<file path="src/rtl/controle_pkg.sv">
`default_nettype none
// ============================================================================
// Module : controle_pkg
// Brief  : Register op codes, ULA codes, opcodes and state encoding.
// Rev    : 1.0
// ============================================================================
package controle_pkg;

  localparam logic [2:0] c_reg_hold   = 3'd0;
  localparam logic [2:0] c_reg_load   = 3'd1;
  localparam logic [2:0] c_reg_shiftr = 3'd2;
  localparam logic [2:0] c_reg_shiftl = 3'd3;
  localparam logic [2:0] c_reg_reset  = 3'd4;

  localparam logic [2:0] c_ula_add   = 3'd0;
  localparam logic [2:0] c_ula_sub   = 3'd1;
  localparam logic [2:0] c_ula_maior = 3'd2;
  localparam logic [2:0] c_ula_menor = 3'd3;
  localparam logic [2:0] c_ula_igual = 3'd4;
  localparam logic [2:0] c_ula_xor   = 3'd5;
  localparam logic [2:0] c_ula_and   = 3'd6;

  localparam logic [3:0] c_op_shr   = 4'd8;
  localparam logic [3:0] c_op_shl   = 4'd9;
  localparam logic [3:0] c_op_clear = 4'd15;

  typedef enum logic [3:0] {
    S_IDLE   = 4'd0,
    S_CLR    = 4'd1,
    S_LOAD_A = 4'd2,
    S_XFER   = 4'd3,
    S_LOAD_B = 4'd4,
    S_EXEC   = 4'd5,
    S_SHIFT  = 4'd6,
    S_DONE   = 4'd7,
    S_ERR    = 4'd8
  } state_t;

  function automatic logic is_ula_op(input logic [3:0] op);
    return op <= {1'b0, c_ula_and};
  endfunction

endpackage
`default_nettype wire

</file>
<file path="src/rtl/controle_saida.sv">
`default_nettype none
// ============================================================================
// Module : controle_saida
// Brief  : Combinational decode of state/op/op_valid/abort into datapath controls.
// Rev    : 1.0
// ============================================================================
module controle_saida
  import controle_pkg::*;
#(
  parameter int CTRL_W = 4
) (
  input  state_t            state,
  input  logic [3:0]        op,
  input  logic              op_valid,
  input  logic              abort,
  output logic [CTRL_W-1:0] Tx,
  output logic [CTRL_W-1:0] Ty,
  output logic [CTRL_W-1:0] Tz,
  output logic [CTRL_W-1:0] Tula,
  output logic              op_ready,
  output logic              done,
  output logic              err
);

  function automatic logic [CTRL_W-1:0] ext(input logic [2:0] code);
    return CTRL_W'(code);
  endfunction

  always_comb begin
    Tx       = ext(c_reg_hold);
    Ty       = ext(c_reg_hold);
    Tz       = ext(c_reg_hold);
    Tula     = ext(c_ula_add);
    op_ready = 1'b0;
    done     = 1'b0;
    err      = 1'b0;
    // An abort cycle issues nothing, including the operand handshake.
    if (!abort) begin
      case (state)
        S_CLR: begin
          Tx = ext(c_reg_reset);
          Ty = ext(c_reg_reset);
          Tz = ext(c_reg_reset);
        end
        S_LOAD_A, S_LOAD_B: begin
          op_ready = 1'b1;
          if (op_valid) Tx = ext(c_reg_load);
        end
        S_XFER: Ty = ext(c_reg_load);
        S_EXEC: begin
          Tz   = ext(c_reg_load);
          Tula = ext(op[2:0]);
        end
        S_SHIFT: Ty = (op == c_op_shr) ? ext(c_reg_shiftr) : ext(c_reg_shiftl);
        S_DONE:  done = 1'b1;
        S_ERR: begin
          done = 1'b1;
          err  = 1'b1;
        end
        default: ;
      endcase
    end
  end

endmodule
`default_nettype wire

</file>
<file path="src/rtl/sequenciador_controle.sv">
`default_nettype none
// ============================================================================
// Module : sequenciador_controle
// Brief  : Multi-cycle microsequencer driving the X/Y/Z + ULA datapath.
// Rev    : 1.0
// ============================================================================
module sequenciador_controle
  import controle_pkg::*;
#(
  parameter int CTRL_W = 4,
  parameter int AMT_W  = 4
) (
  input  logic              clk,
  input  logic              rst_n,
  input  logic              instr_valid,
  output logic              instr_ready,
  input  logic [3:0]        instr_op,
  input  logic [AMT_W-1:0]  instr_arg,
  input  logic              op_valid,
  output logic              op_ready,
  input  logic              abort,
  output logic [CTRL_W-1:0] Tx,
  output logic [CTRL_W-1:0] Ty,
  output logic [CTRL_W-1:0] Tz,
  output logic [CTRL_W-1:0] Tula,
  output logic              done,
  output logic              err
);

  state_t           r_state;
  logic [3:0]       r_op;
  logic [AMT_W-1:0] r_arg;
  logic [AMT_W-1:0] r_cnt;
  logic             w_accept;

  assign instr_ready = (r_state == S_IDLE);
  assign w_accept    = instr_valid && instr_ready;

  always_ff @(posedge clk or negedge rst_n) begin
    if (!rst_n) begin
      r_state <= S_IDLE;
      r_op    <= '0;
      r_arg   <= '0;
      r_cnt   <= '0;
    end else if (abort && (r_state != S_IDLE)) begin
      r_state <= S_IDLE;
    end else begin
      case (r_state)
        S_IDLE: begin
          if (w_accept) begin
            r_op  <= instr_op;
            r_arg <= instr_arg;
            // Counter starts at 1 so cnt==arg marks the last of arg shift cycles.
            r_cnt <= AMT_W'(1);
            if (is_ula_op(instr_op) || (instr_op == c_op_clear))
              r_state <= S_CLR;
            else if ((instr_op == c_op_shr) || (instr_op == c_op_shl))
              r_state <= (instr_arg == '0) ? S_DONE : S_SHIFT;
            else
              r_state <= S_ERR;
          end
        end
        S_CLR:    r_state <= (r_op == c_op_clear) ? S_DONE : S_LOAD_A;
        S_LOAD_A: if (op_valid) r_state <= S_XFER;
        S_XFER:   r_state <= S_LOAD_B;
        S_LOAD_B: if (op_valid) r_state <= S_EXEC;
        S_EXEC:   r_state <= S_DONE;
        S_SHIFT: begin
          if (r_cnt == r_arg) r_state <= S_DONE;
          else                r_cnt   <= r_cnt + AMT_W'(1);
        end
        S_DONE:   r_state <= S_IDLE;
        S_ERR:    r_state <= S_IDLE;
        default:  r_state <= S_IDLE;
      endcase
    end
  end

  controle_saida #(
    .CTRL_W (CTRL_W)
  ) u_saida (
    .state    (r_state),
    .op       (r_op),
    .op_valid (op_valid),
    .abort    (abort),
    .Tx       (Tx),
    .Ty       (Ty),
    .Tz       (Tz),
    .Tula     (Tula),
    .op_ready (op_ready),
    .done     (done),
    .err      (err)
  );

endmodule
`default_nettype wire

</file>
<file path="config.mk">
export PLATFORM = ihp-sg13g2
export DESIGN_NAME = sequenciador_controle
export DESIGN_NICKNAME = d
export VERILOG_FILES = /design/src/rtl/controle_pkg.sv /design/src/rtl/controle_saida.sv /design/src/rtl/sequenciador_controle.sv
export SDC_FILE = /design/constraint.sdc
export NUM_CORES = 1
export LEC_CHECK = 0
export ABC_CLOCK_PERIOD_IN_PS = 1200
export BUFFER_PORTS_ARGS = -buffer_cell sg13g2_buf_4
export CORE_UTILIZATION = 35
export DETAILED_ROUTE_END_ITERATION = 10
export GPL_ROUTABILITY_DRIVEN = 0
export HOLD_SLACK_MARGIN = 0.03
export PLACE_DENSITY = 0.61
export SYNTH_ARGS = -nofsm -noshare
export SYNTH_HDL_FRONTEND = slang
export SYNTH_SLANG_ARGS = --single-unit
</file>
<file path="constraint.sdc">
create_clock -name clk -period 1.2 [get_ports clk]
set_input_delay 0.12 -clock clk [delete_from_list [all_inputs] [get_ports clk]]
set_output_delay 0.12 -clock clk [all_outputs]
set_load 0.02 [all_outputs]
</file>
* After elaboration in Yosys (flattened, before gate mapping)
Cells that the tools add are included.
Storage, ports and cells: word-level logic and storage cells 69, output and inout port bits 20, flip-flop bits (word level) 16
Cells by class: reduce and logical (&&, ||, !) cells 13, bitwise logic cells 1, multiplexer cells 29, $lt $le $gt $ge 1, add/sub/neg operators 1, equality and inequality tests 20
Operator list (number):
- 2-to-1 mux 4 bit | 13
- one-hot mux 4 bit (7 select lines) | 1
- equality test 4 bit (second input constant) | 6
- equality test 4 x 3 -> 1 bit (second input constant) | 4
- one-hot mux 4 bit (2 select lines) | 2
- one-hot mux 4 bit (3 select lines) | 1
- 2-to-1 mux 1 bit | 9
- != test 3 bit (second input constant) | 3
- equality test 4 x 2 -> 1 bit (second input constant) | 2
- logical NOT 4 bit | 2
- AND reduction 4 bit | 2
- 2-to-1 mux 3 bit | 2
- one-hot mux 3 bit (2 select lines) | 1
- adder 4 x 1 -> 4 bit (second input constant) | 1
- equality test 4 x 1 -> 1 bit (second input constant) | 1
- equality test 4 bit | 1
- <= comparator 4 x 3 -> 1 bit (second input constant) | 1
- nonzero test 4 bit | 1
- OR reduction 2 bit | 2
- != test 3 x 1 -> 1 bit (second input constant) | 1
- AND reduction 3 bit | 1
- logical AND 1 bit | 2
- logical OR 1 bit | 2
- != test 2 x 1 -> 1 bit (second input constant) | 1
- 3 further kinds | 3

* Logic depth before layout (Yosys ltp)
Gate-level depths: netlist (run 1).
word-level depth 7, depth in mapped cells 6, depth with buffers taken out 5

* Hierarchy
From an unflattened synthesis (run 1), not the netlist that was laid out.
Second synthesis, totals: cell total of the unflattened synthesis 129, area, all modules 2013.8 um2
Modules (own cells, without submodules):
- sequenciador_controle | times used 1, seq. area each 783.8 um2, area each 1638.3 um2, cells each 96
- controle_saida | times used 1, seq. area each 0.0 um2, area each 375.6 um2, cells each 33

* Least setup slack after synthesis (run 1)
No wires, ideal clock.
path kind register to output, start point register r_state[0], end point output port Tula[0], cell stages (with the launch flop) 5, required time 1.080 ns, arrival 1.111 ns, slack -0.031 ns, cell sequence dfrbpq_1 -> buf_1 -> nand2_1 -> nor4_1 -> and2_1
Between the ends: longest elaborated chain between the ends 3
RTL lines:
- start, declared | line sequenciador_controle.sv:30 | state_t r_state;
- start signal, assigned | line sequenciador_controle.sv:58 | r_state <= (instr_arg == '0) ? S_DONE : S_SHIFT;
- start signal, assigned | line sequenciador_controle.sv:63 | S_CLR: r_state <= (r_op == c_op_clear) ? S_DONE : S_LOAD_A;
- equality test 4 x 3 -> 1 bit | line controle_saida.sv:39 | case (state)
- 2-to-1 mux 3 bit | line controle_saida.sv:39
- 2-to-1 mux 4 bit | line controle_saida.sv:38 | if (!abort) begin
- end, declared | line sequenciador_controle.sv:25 | output logic [CTRL_W-1:0] Tula,
No other way between the ends.

* Worst setup path in the final report (run 1)
start point register r_state[2], end point output port Tx[0]
Between the ends: longest elaborated chain between the ends 4, elaborated cells between the ends (all ways) 6, those cells by class eq/ne: 3; mux: 2; reduce/logical: 1
RTL lines:
- equality test 4 x 2 -> 1 bit / equality test 4 x 3 -> 1 bit (equally long branches) | line controle_saida.sv:39
- OR reduction 2 bit | line controle_saida.sv:39
- one-hot mux 4 bit (2 select lines) (*) | line controle_saida.sv:39
- 2-to-1 mux 4 bit (*) | line controle_saida.sv:38
- end, declared | line sequenciador_controle.sv:22 | output logic [CTRL_W-1:0] Tx,
Mark *: on every way between the ends. The rest lies on a longest branch, timed or not.

==> Implementation_results.wiki, run 1 <==
{| class="wikitable"
! Metric !! Value
|-
| Reg-to-Reg Start || r_state[2]
|-
| Tightest hold margin || ~0.12 ns
|-
| Critical path arrival || 1.04 ns
|-
| Number of pins exceeding their max-slew limit in the final report || 0
|-
| Post-route clock skew || roughly 0.0023 ns
|-
| Signed area change from the synthesized netlist to the final layout || 27.6%
|-
| Overall die height || 111 um
|-
| Outcome || finished clean
|-
| Diodes inserted || 0
|-
| Power per unit of standard cell area || 872 mW/mm2
|-
| Via count of the first global-routing pass || 1,032
|-
| Placed Instance Area || 0.00241 mm2
|-
| Clock tree from TritonCTS || built
|-
| Clock latency reported for the late side of the worst-skew pair || 0.18 ns
|-
| Clock net sink count || 16
|-
| Number of hold violations in the final report || 0
|-
| Transition time at the pin with the least slew margin || 0.289 ns
|-
| Average cell area after synthesis || 14.8 um2
|-
| Logic depth of the worst register-to-register path || 7
|-
| Initial antenna violation count || 0
|-
| Core outline area || 0.00538 mm2
|-
| Overflow left after global routing || 0
|-
| Chip Width || between 100 and 150 um
|-
| Sort of element at the start of the critical path || flop
|-
| Pin count of the biggest net entering global routing || 9
|-
| Initial core utilization || 37.2%
|-
| Reg-to-reg critical path endpoint || r_cnt[1]
|-
| Number of detailed-routing iterations run before antenna repair || 4
|-
| Relative slew margins || 88.5%
|-
| Clk buf depth || 2
|-
| Maximum fanout encountered on the critical timing path || 8
|-
| Count of different cell masters after synthesis || 32
|-
| Sequential element share of the synthesized area || between 30% and 40%
|-
| Total non-filler cell area in the finished layout || 0.00255 mm2
|-
| Count of nets left with antenna violations after detail routing || 0
|-
| Clock tree root buffer cell || buf_4
|-
| Cell count after synthesis || 135
|-
| CP Class || flop to output port
|-
| Initial detailed-routing violation count || 102
|-
| Number of storage elements in the synthesis netlist || 16
|-
| Remaining routing DRC violations || 0
|-
| Die area || 0.0122 mm2
|-
| CP Data Required Time || approximately 1.1 ns
|-
| Clock slew seen by the registers of the worst setup and hold paths || 0.04 ns
|-
| Via count of the routed design || 1,021
|-
| Setup violations, final || 0
|-
| IO Count || 33
|-
| Static Leak || between 150 and 200 nW
|-
| Minimum clock period || 1.16 ns
|-
| Total negative slack for setup checks || 0 ns
|-
| Number of rows in the core area || 19
|-
| Share of final-layout standard cells stronger than drive strength 1 || roughly a quarter
|-
| H-tree levels || 2
|-
| Port bufs || 26
|-
| CP Capture Type || output port
|-
| Pins over their fanout limit || 0
|-
| Overall track demand over capacity in global routing || 4.94%
|-
| Ratio of routed vias to standard cells || 5.83
|-
| Sum of net half-perimeters after detailed placement || 3310 um
|-
| Number of buffers inserted during clock tree synthesis || 5
|-
| Number of tap instances || 0
|-
| Number of fill cells in the layout || between 300 and 400
|-
| Crit share post-route || 96.9%
|-
| Largest voltage drop on the vdd net || between 4000 and 5000 uV
|-
| Synthesis warning total || 1
|-
| Maximum achievable frequency || between 800 and 900 MHz
|-
| Max-cap violations || 0
|-
| Wire length of the first global-routing pass || 6540 um
|-
| Net count, final || 190
|-
| Netlist area before placement || 0.00200 mm2
|-
| Worst setup slack for register-to-register paths || approximately 0.090 ns
|-
| Unrepaired setup endpoints after global routing || yes
|-
| Classification of the worst-slack hold path || input pin to asynchronous set/reset pin
|-
| Power Total || 2.23 mW
|-
| Wire length per cell after detailed routing || 23.4 um
|-
| Detailed Route WL || slightly above 4000 um
|}
-- cells in the mapped netlist --
cell | count | share of area [%]
nor3_2 | 1 | 0.82
buf_1 | 10 | 3.6
nor2_1 | 5 | 1.8
nor2b_1 | 6 | 2.7
a22oi_1 | 3 | 1.6
buf_4 | 1 | 0.73
nor4_1 | 6 | 3.3
dfrbpq_1 | 16 | 39
or2_1 | 6 | 2.7
xnor2_1 | 2 | 1.5
a221oi_1 | 2 | 1.5
and3_1 | 1 | 0.64
and4_1 | 1 | 0.73
or4_1 | 1 | 0.73
nand3_1 | 3 | 1.4
nand2b_1 | 2 | 0.91
a21o_1 | 2 | 1.3
nand2_1 | 9 | 3.3
nand3b_1 | 4 | 2.5
o21ai_1 | 5 | 2.3
tielo | 1 | 0.36
mux2_1 | 9 | 8.2
inv_1 | 9 | 2.5
a21oi_1 | 7 | 3.2
xor2_1 | 4 | 2.9
and2_1 | 7 | 3.2
nor3_1 | 6 | 2.7
or3_1 | 1 | 0.64
nor2_2 | 1 | 0.54
buf_2 | 1 | 0.45
nand4_1 | 2 | 1.1
buf_8 | 1 | 1.2
-- stage by stage --
stage	utilization (%)	std cells	setup WS (ns)
2_1_floorplan	-	140	0.0205
3_3_place_gp	44.8	167	0.117
3_5_place_dp	44.8	167	0.0772
4_1_cts	46.5	174	0.00180
5_1_grt	47.4	175	-0.0260
6_report	47.4	175	0.0374
-- power breakdown --
part,switching (mW),internal [mW]
clock network,0.120,0.152
logic,0.418,0.431
registers,0.114,0.990
-- critical path: stages (launching register included) --
cell and delay, ns:
dfrbpq_1 0.19, buf_1 0.12, buf_4 0.14, xnor2_1 0.08, nor3_2 0.11, and2_1 0.11
buf_4 0.10
-- metal layers --
| layer | GRT usage, % | vias to the layer above | wire, um |
|---|---|---|---|
| Metal3 | 6.95 | 24 | 1710 |
| Metal5 | 0 | - | 9 |
| Metal2 | 13.7 | 449 | 2320 |
| Metal4 | 0 | 2 | 62 |
| Metal1 | - | 546 | - |
-- logic make-up (layout without fill, tap and decap cells) --
| logic type | count (synthesis) | in the layout | share of synthesized area [%] |
|---|---|---|---|
| buffers and inverters | 22 | 57 | 8.44 |
| other | 1 | 6 | 0.363 |
| DFF | 16 | 16 | 39.2 |
| AOI/OAI and AO/OA | 19 | 19 | 9.80 |
| xor gates and xnor gates | 6 | 6 | 4.36 |
| and+or+nand+nor | 62 | 62 | 29.7 |
| muxes | 9 | 9 | 8.17 |
-- sequential cells by signal (all words and copies together), names as in the netlist --
name and count:
r_arg 4, r_cnt 4, r_state 4, r_op 4
-- placed cells by master, fill, tap and decap left out, types with 2 or more instances in the layout --
cell,n
nor2_1,5
xor2_1,4
and2_1,7
nor2b_1,6
nor3_2,2
xnor2_1,2
a22oi_1,3
o21ai_1,5
nand3b_1,4
nand2b_1,2
nor3_1,5
or2_1,6
nor4_1,3
inv_1,8
tielo,6
buf_2,3
a21oi_1,7
dfrbpq_2,2
nand3_1,3
buf_4,32
nand4_1,2
dfrbpq_1,14
a21o_1,2
mux2_1,9
buf_1,13
nand2_1,8
a221oi_1,2
nor4_2,3
-- worst max-delay path by stage --
stage / endpoint / start / depth (start not counted)
after floorplan: Ty[2] / r_state[0] / 4
after global placement: r_state[2] / r_state[2] / 6
after detailed placement: r_state[2] / r_state[2] / 7
after CTS: Tx[0] / r_state[2] / 6
after global routing: Tula[2] / r_state[2] / 6
final: Tx[0] / r_state[2] / 6
-- final cells by class --
class	instances	area, um2	area share, %
inverter	9	50.8	1.99
tie	6	43.5	1.71
multi-input combinational	96	1080	42.5
sequential	16	787	30.9
timing repair buffer	43	513	20.1
clock buffer	5	72.6	2.84
-- repair_timing --
action,in CTS,in global routing
setup buffers,2,1
hold buffers,0,0
endpoints found under the setup margin,7,12
pin swaps,1,2
resized for setup,2,8
Note: power is estimated with default switching activity, not from simulation.
==> run 2, diff against run 1 <==
--- a/config.mk
+++ b/config.mk
@@ -5,7 +5,7 @@
 export SDC_FILE = /design/constraint.sdc
 export NUM_CORES = 1
 export LEC_CHECK = 0
-export ABC_CLOCK_PERIOD_IN_PS = 1200
+export ABC_CLOCK_PERIOD_IN_PS = 1100
 export BUFFER_PORTS_ARGS = -buffer_cell sg13g2_buf_4
 export CORE_UTILIZATION = 35
 export DETAILED_ROUTE_END_ITERATION = 10
==> constraint.sdc (replaced) <==
create_clock -name clk -period 1.1 [get_ports clk]
set_input_delay 0.11 -clock clk [delete_from_list [all_inputs] [get_ports clk]]
set_output_delay 0.11 -clock clk [all_outputs]
set_load 0.02 [all_outputs]
==> Implementation_results.wiki, run 2 (synthesis gave the netlist of run 1 again) <==
{| class="wikitable"
! Metric !! Value
|-
| Number of buffers inserted during clock tree synthesis || 5 (unchanged)
|-
| Clock share of power || 11.1% (-1.1 points)
|-
| Number of rows in the core area || 19 (unchanged)
|-
| CP Capture Type || output port
|-
| Sequential Power Share || 44.8% (-4.8 points)
|-
| Overflow left after global routing || 0 (unchanged)
|-
| Initial detailed-routing violation count || 53 (-48%)
|-
| Sum of net half-perimeters after detailed placement || 3490 um (+5.3%)
|-
| Number of pins exceeding their max-slew limit in the final report || 0 (unchanged)
|-
| Setup violations, final || 0 (unchanged)
|-
| Number of tap instances || 0 (unchanged)
|-
| Power Total || 2.68 mW (+20%)
|-
| Worst slack after detailed placement || 0.0118 ns (-0.0654 ns)
|-
| Ratio of routed vias to standard cells || 5.71 (-2.1%)
|-
| Cell-internal power || 1.90 mW (+21%)
|-
| Outcome || finished clean
|-
| Wire length per cell after detailed routing || 22.9 um (-2.5%)
|-
| Worst-path cell chain || buf_8 -> inv_8 -> nand2_2 -> nor4_2 -> buf_2 -> and2_1 -> buf_8
|-
| Crit share post-route || 98.9%
|-
| Sw Ratio || 29.1% (-0.17 points)
|-
| Clock tree root buffer cell || buf_4
|-
| Classification of the worst-slack hold path || input pin to asynchronous set/reset pin
|-
| Via count of the first global-routing pass || 1,129 (+9.4%)
|-
| Switch Pwr || 780 uW (+20%)
|-
| Maximum fanout encountered on the critical timing path || 4 (-4)
|-
| Post-route clock skew || 0.00540 ns (+0.00308 ns)
|-
| Clock net sink count || 16 (unchanged)
|-
| Via count of the routed design || 1,125 (+10%)
|-
| Clock slew seen by the registers of the worst setup and hold paths || 0.04 ns (about the same)
|-
| Reg-to-reg critical path endpoint || r_cnt[2]
|-
| CP Class || flop to output port
|-
| Family of cells with the greatest summed delay on the critical path || buffers and inverters
|-
| Net count, final || 212 (+12%)
|-
| Sort of element at the start of the critical path || flop
|-
| Clock latency reported for the late side of the worst-skew pair || 0.18 ns (about the same)
|-
| IO Count || 33 (unchanged)
|-
| Utilization of the core after routing || 53.3% (+5.9 points)
|-
| Placed Instance Area || 0.00252 mm2 (+4.5%)
|-
| Power per unit of standard cell area || 935 mW/mm2 (+7.2%)
|-
| CP most frequent cell || buf_8
|-
| Largest voltage drop on the vdd net || 6640 uV (+34%)
|-
| Maximum achievable frequency || between 900 and 1000 MHz
|-
| Pin count of the biggest net entering global routing || 9 (unchanged)
|-
| CP Data Required Time || 0.99 ns (-0.09 ns)
|-
| Critical path arrival || 0.98 ns (-0.06 ns)
|-
| Detailed Route WL || 4500 um (+9.8%)
|-
| Core outline area || 0.00538 mm2 (unchanged)
|-
| Chip Width || 111 um (unchanged)
|-
| Count of nets left with antenna violations after detail routing || 0 (unchanged)
|-
| Total negative slack for setup checks || 0 ns (unchanged)
|-
| Initial core utilization || 37.2% (unchanged)
|-
| Static Leak || 179 nW (-6.0%)
|-
| Die area || 0.0122 mm2 (unchanged)
|-
| Diodes inserted || 0 (unchanged)
|-
| Number of detailed-routing iterations run before antenna repair || 5 (+1)
|-
| Leading cell types in the layout, fill and taps excluded || buf_4 (32), buf_1 (24), dfrbpq_1 (11), mux2_1 (9)
|-
| Number of buffers and inverters on the critical path || 4 (+1)
|-
| Total non-filler cell area in the finished layout || 0.00287 mm2 (+12%)
|-
| Remaining routing DRC violations || 0 (unchanged)
|-
| Overall die height || 111 um (unchanged)
|-
| Unrepaired setup endpoints after global routing || yes
|-
| Port bufs || 26 (unchanged)
|-
| Overall track demand over capacity in global routing || 5.14% (+0.19 points)
|-
| Minimum clock period || 1.09 ns
|-
| Relative slew margins || 91.3% (+2.8 points)
|-
| Wire length of the first global-routing pass || 7000 um (+6.9%)
|-
| Max-cap violations || 0 (unchanged)
|-
| CTS hold repair buffers || 0 (unchanged)
|-
| Initial antenna violation count || 0 (unchanged)
|-
| Worst path slowest cell || dfrbpq_2
|-
| Logic depth of the worst register-to-register path || 7 (unchanged)
|-
| Number of hold violations in the final report || 0 (unchanged)
|-
| Largest incremental delay on the critical path || 0.20 ns (about the same)
|-
| Share of final-layout standard cells stronger than drive strength 1 || 33.5% (+7.8 points)
|-
| Proportion of power drawn by combinational gates || 44.1% (+5.9 points)
|-
| Signed area change from the synthesized netlist to the final layout || 43.4%
|-
| H-tree levels || 2 (unchanged)
|-
| Clk buf depth || 2 (unchanged)
|-
| Transition time at the pin with the least slew margin || 0.218 ns (-0.0712 ns)
|-
| Pins over their fanout limit || 0 (unchanged)
|-
| Clock tree from TritonCTS || built
|-
| Post-route worst setup slack || 0.0124 ns (-0.0250 ns)
|-
| Leading cell type in the layout, fill and taps excluded || buf_4
|-
| Reg-to-Reg Start || r_state[1]
|-
| Worst setup slack for register-to-register paths || 0.02 ns (-0.07 ns)
|}
## run 2: cell count changes in the layout (fill, tap and decap cells not counted), sizes merged
| cell | change |
|---|---|
| buf | +22 |
## run 2: worst max-delay path by stage
stage	from	to	cells past startpoint
2_1_floorplan	r_state[0]	Tula[0]	4
3_3_place_gp	r_state[2]	r_cnt[2]	6
3_5_place_dp	r_state[2]	r_cnt[2]	6
4_1_cts	r_state[1]	done	7
5_1_grt	r_state[1]	done	7
6_report	r_state[1]	Tula[1]	7
## run 2: area by class of cell
type	instances	area, um2
Sequential cell	16	793
Clock buffer	5	72.6
Fill cell	298	2510
Tie cell	6	43.5
Multi-Input combinational cell	96	1120
Timing Repair Buffer	65	780
Inverter	9	61.7
## run 2: timing repair
action / CTS / global route
setup buffers: 5 / 9
pin swaps: 2 / 17
resized for setup: 15 / 22
endpoints found under the setup margin: 11 / 25
## run 2: power groups by stage
stage	clock (mW)	combinational, mW	sequential [mW]
floorplan	0	0.650	1.17
global placement	0	0.926	1.21
detailed placement	0	0.951	1.21
CTS	0.303	1.03	1.20
global route	0.334	1.29	1.23
finish	0.296	1.18	1.20
## run 2: layer usage
metal / GRT usage (%) / wire [um] / share of wire (%) / up-vias
Metal1: - / - / - / 590
Metal2: 13.5 / 2460 / 55 / 511
Metal3: 7.81 / 1920 / 43 / 24
Metal4: 0 / 123 / 2.7 / 0
Metal5: 0 / 0 / 0 / -
## run 2: metrics by stage
step                hold WS [ns]  std cells
global placement           0.286        178
finish                     0.118        197
global route               0.109        197
CTS                        0.117        188
detailed placement         0.296        178
floorplan                  0.207        140
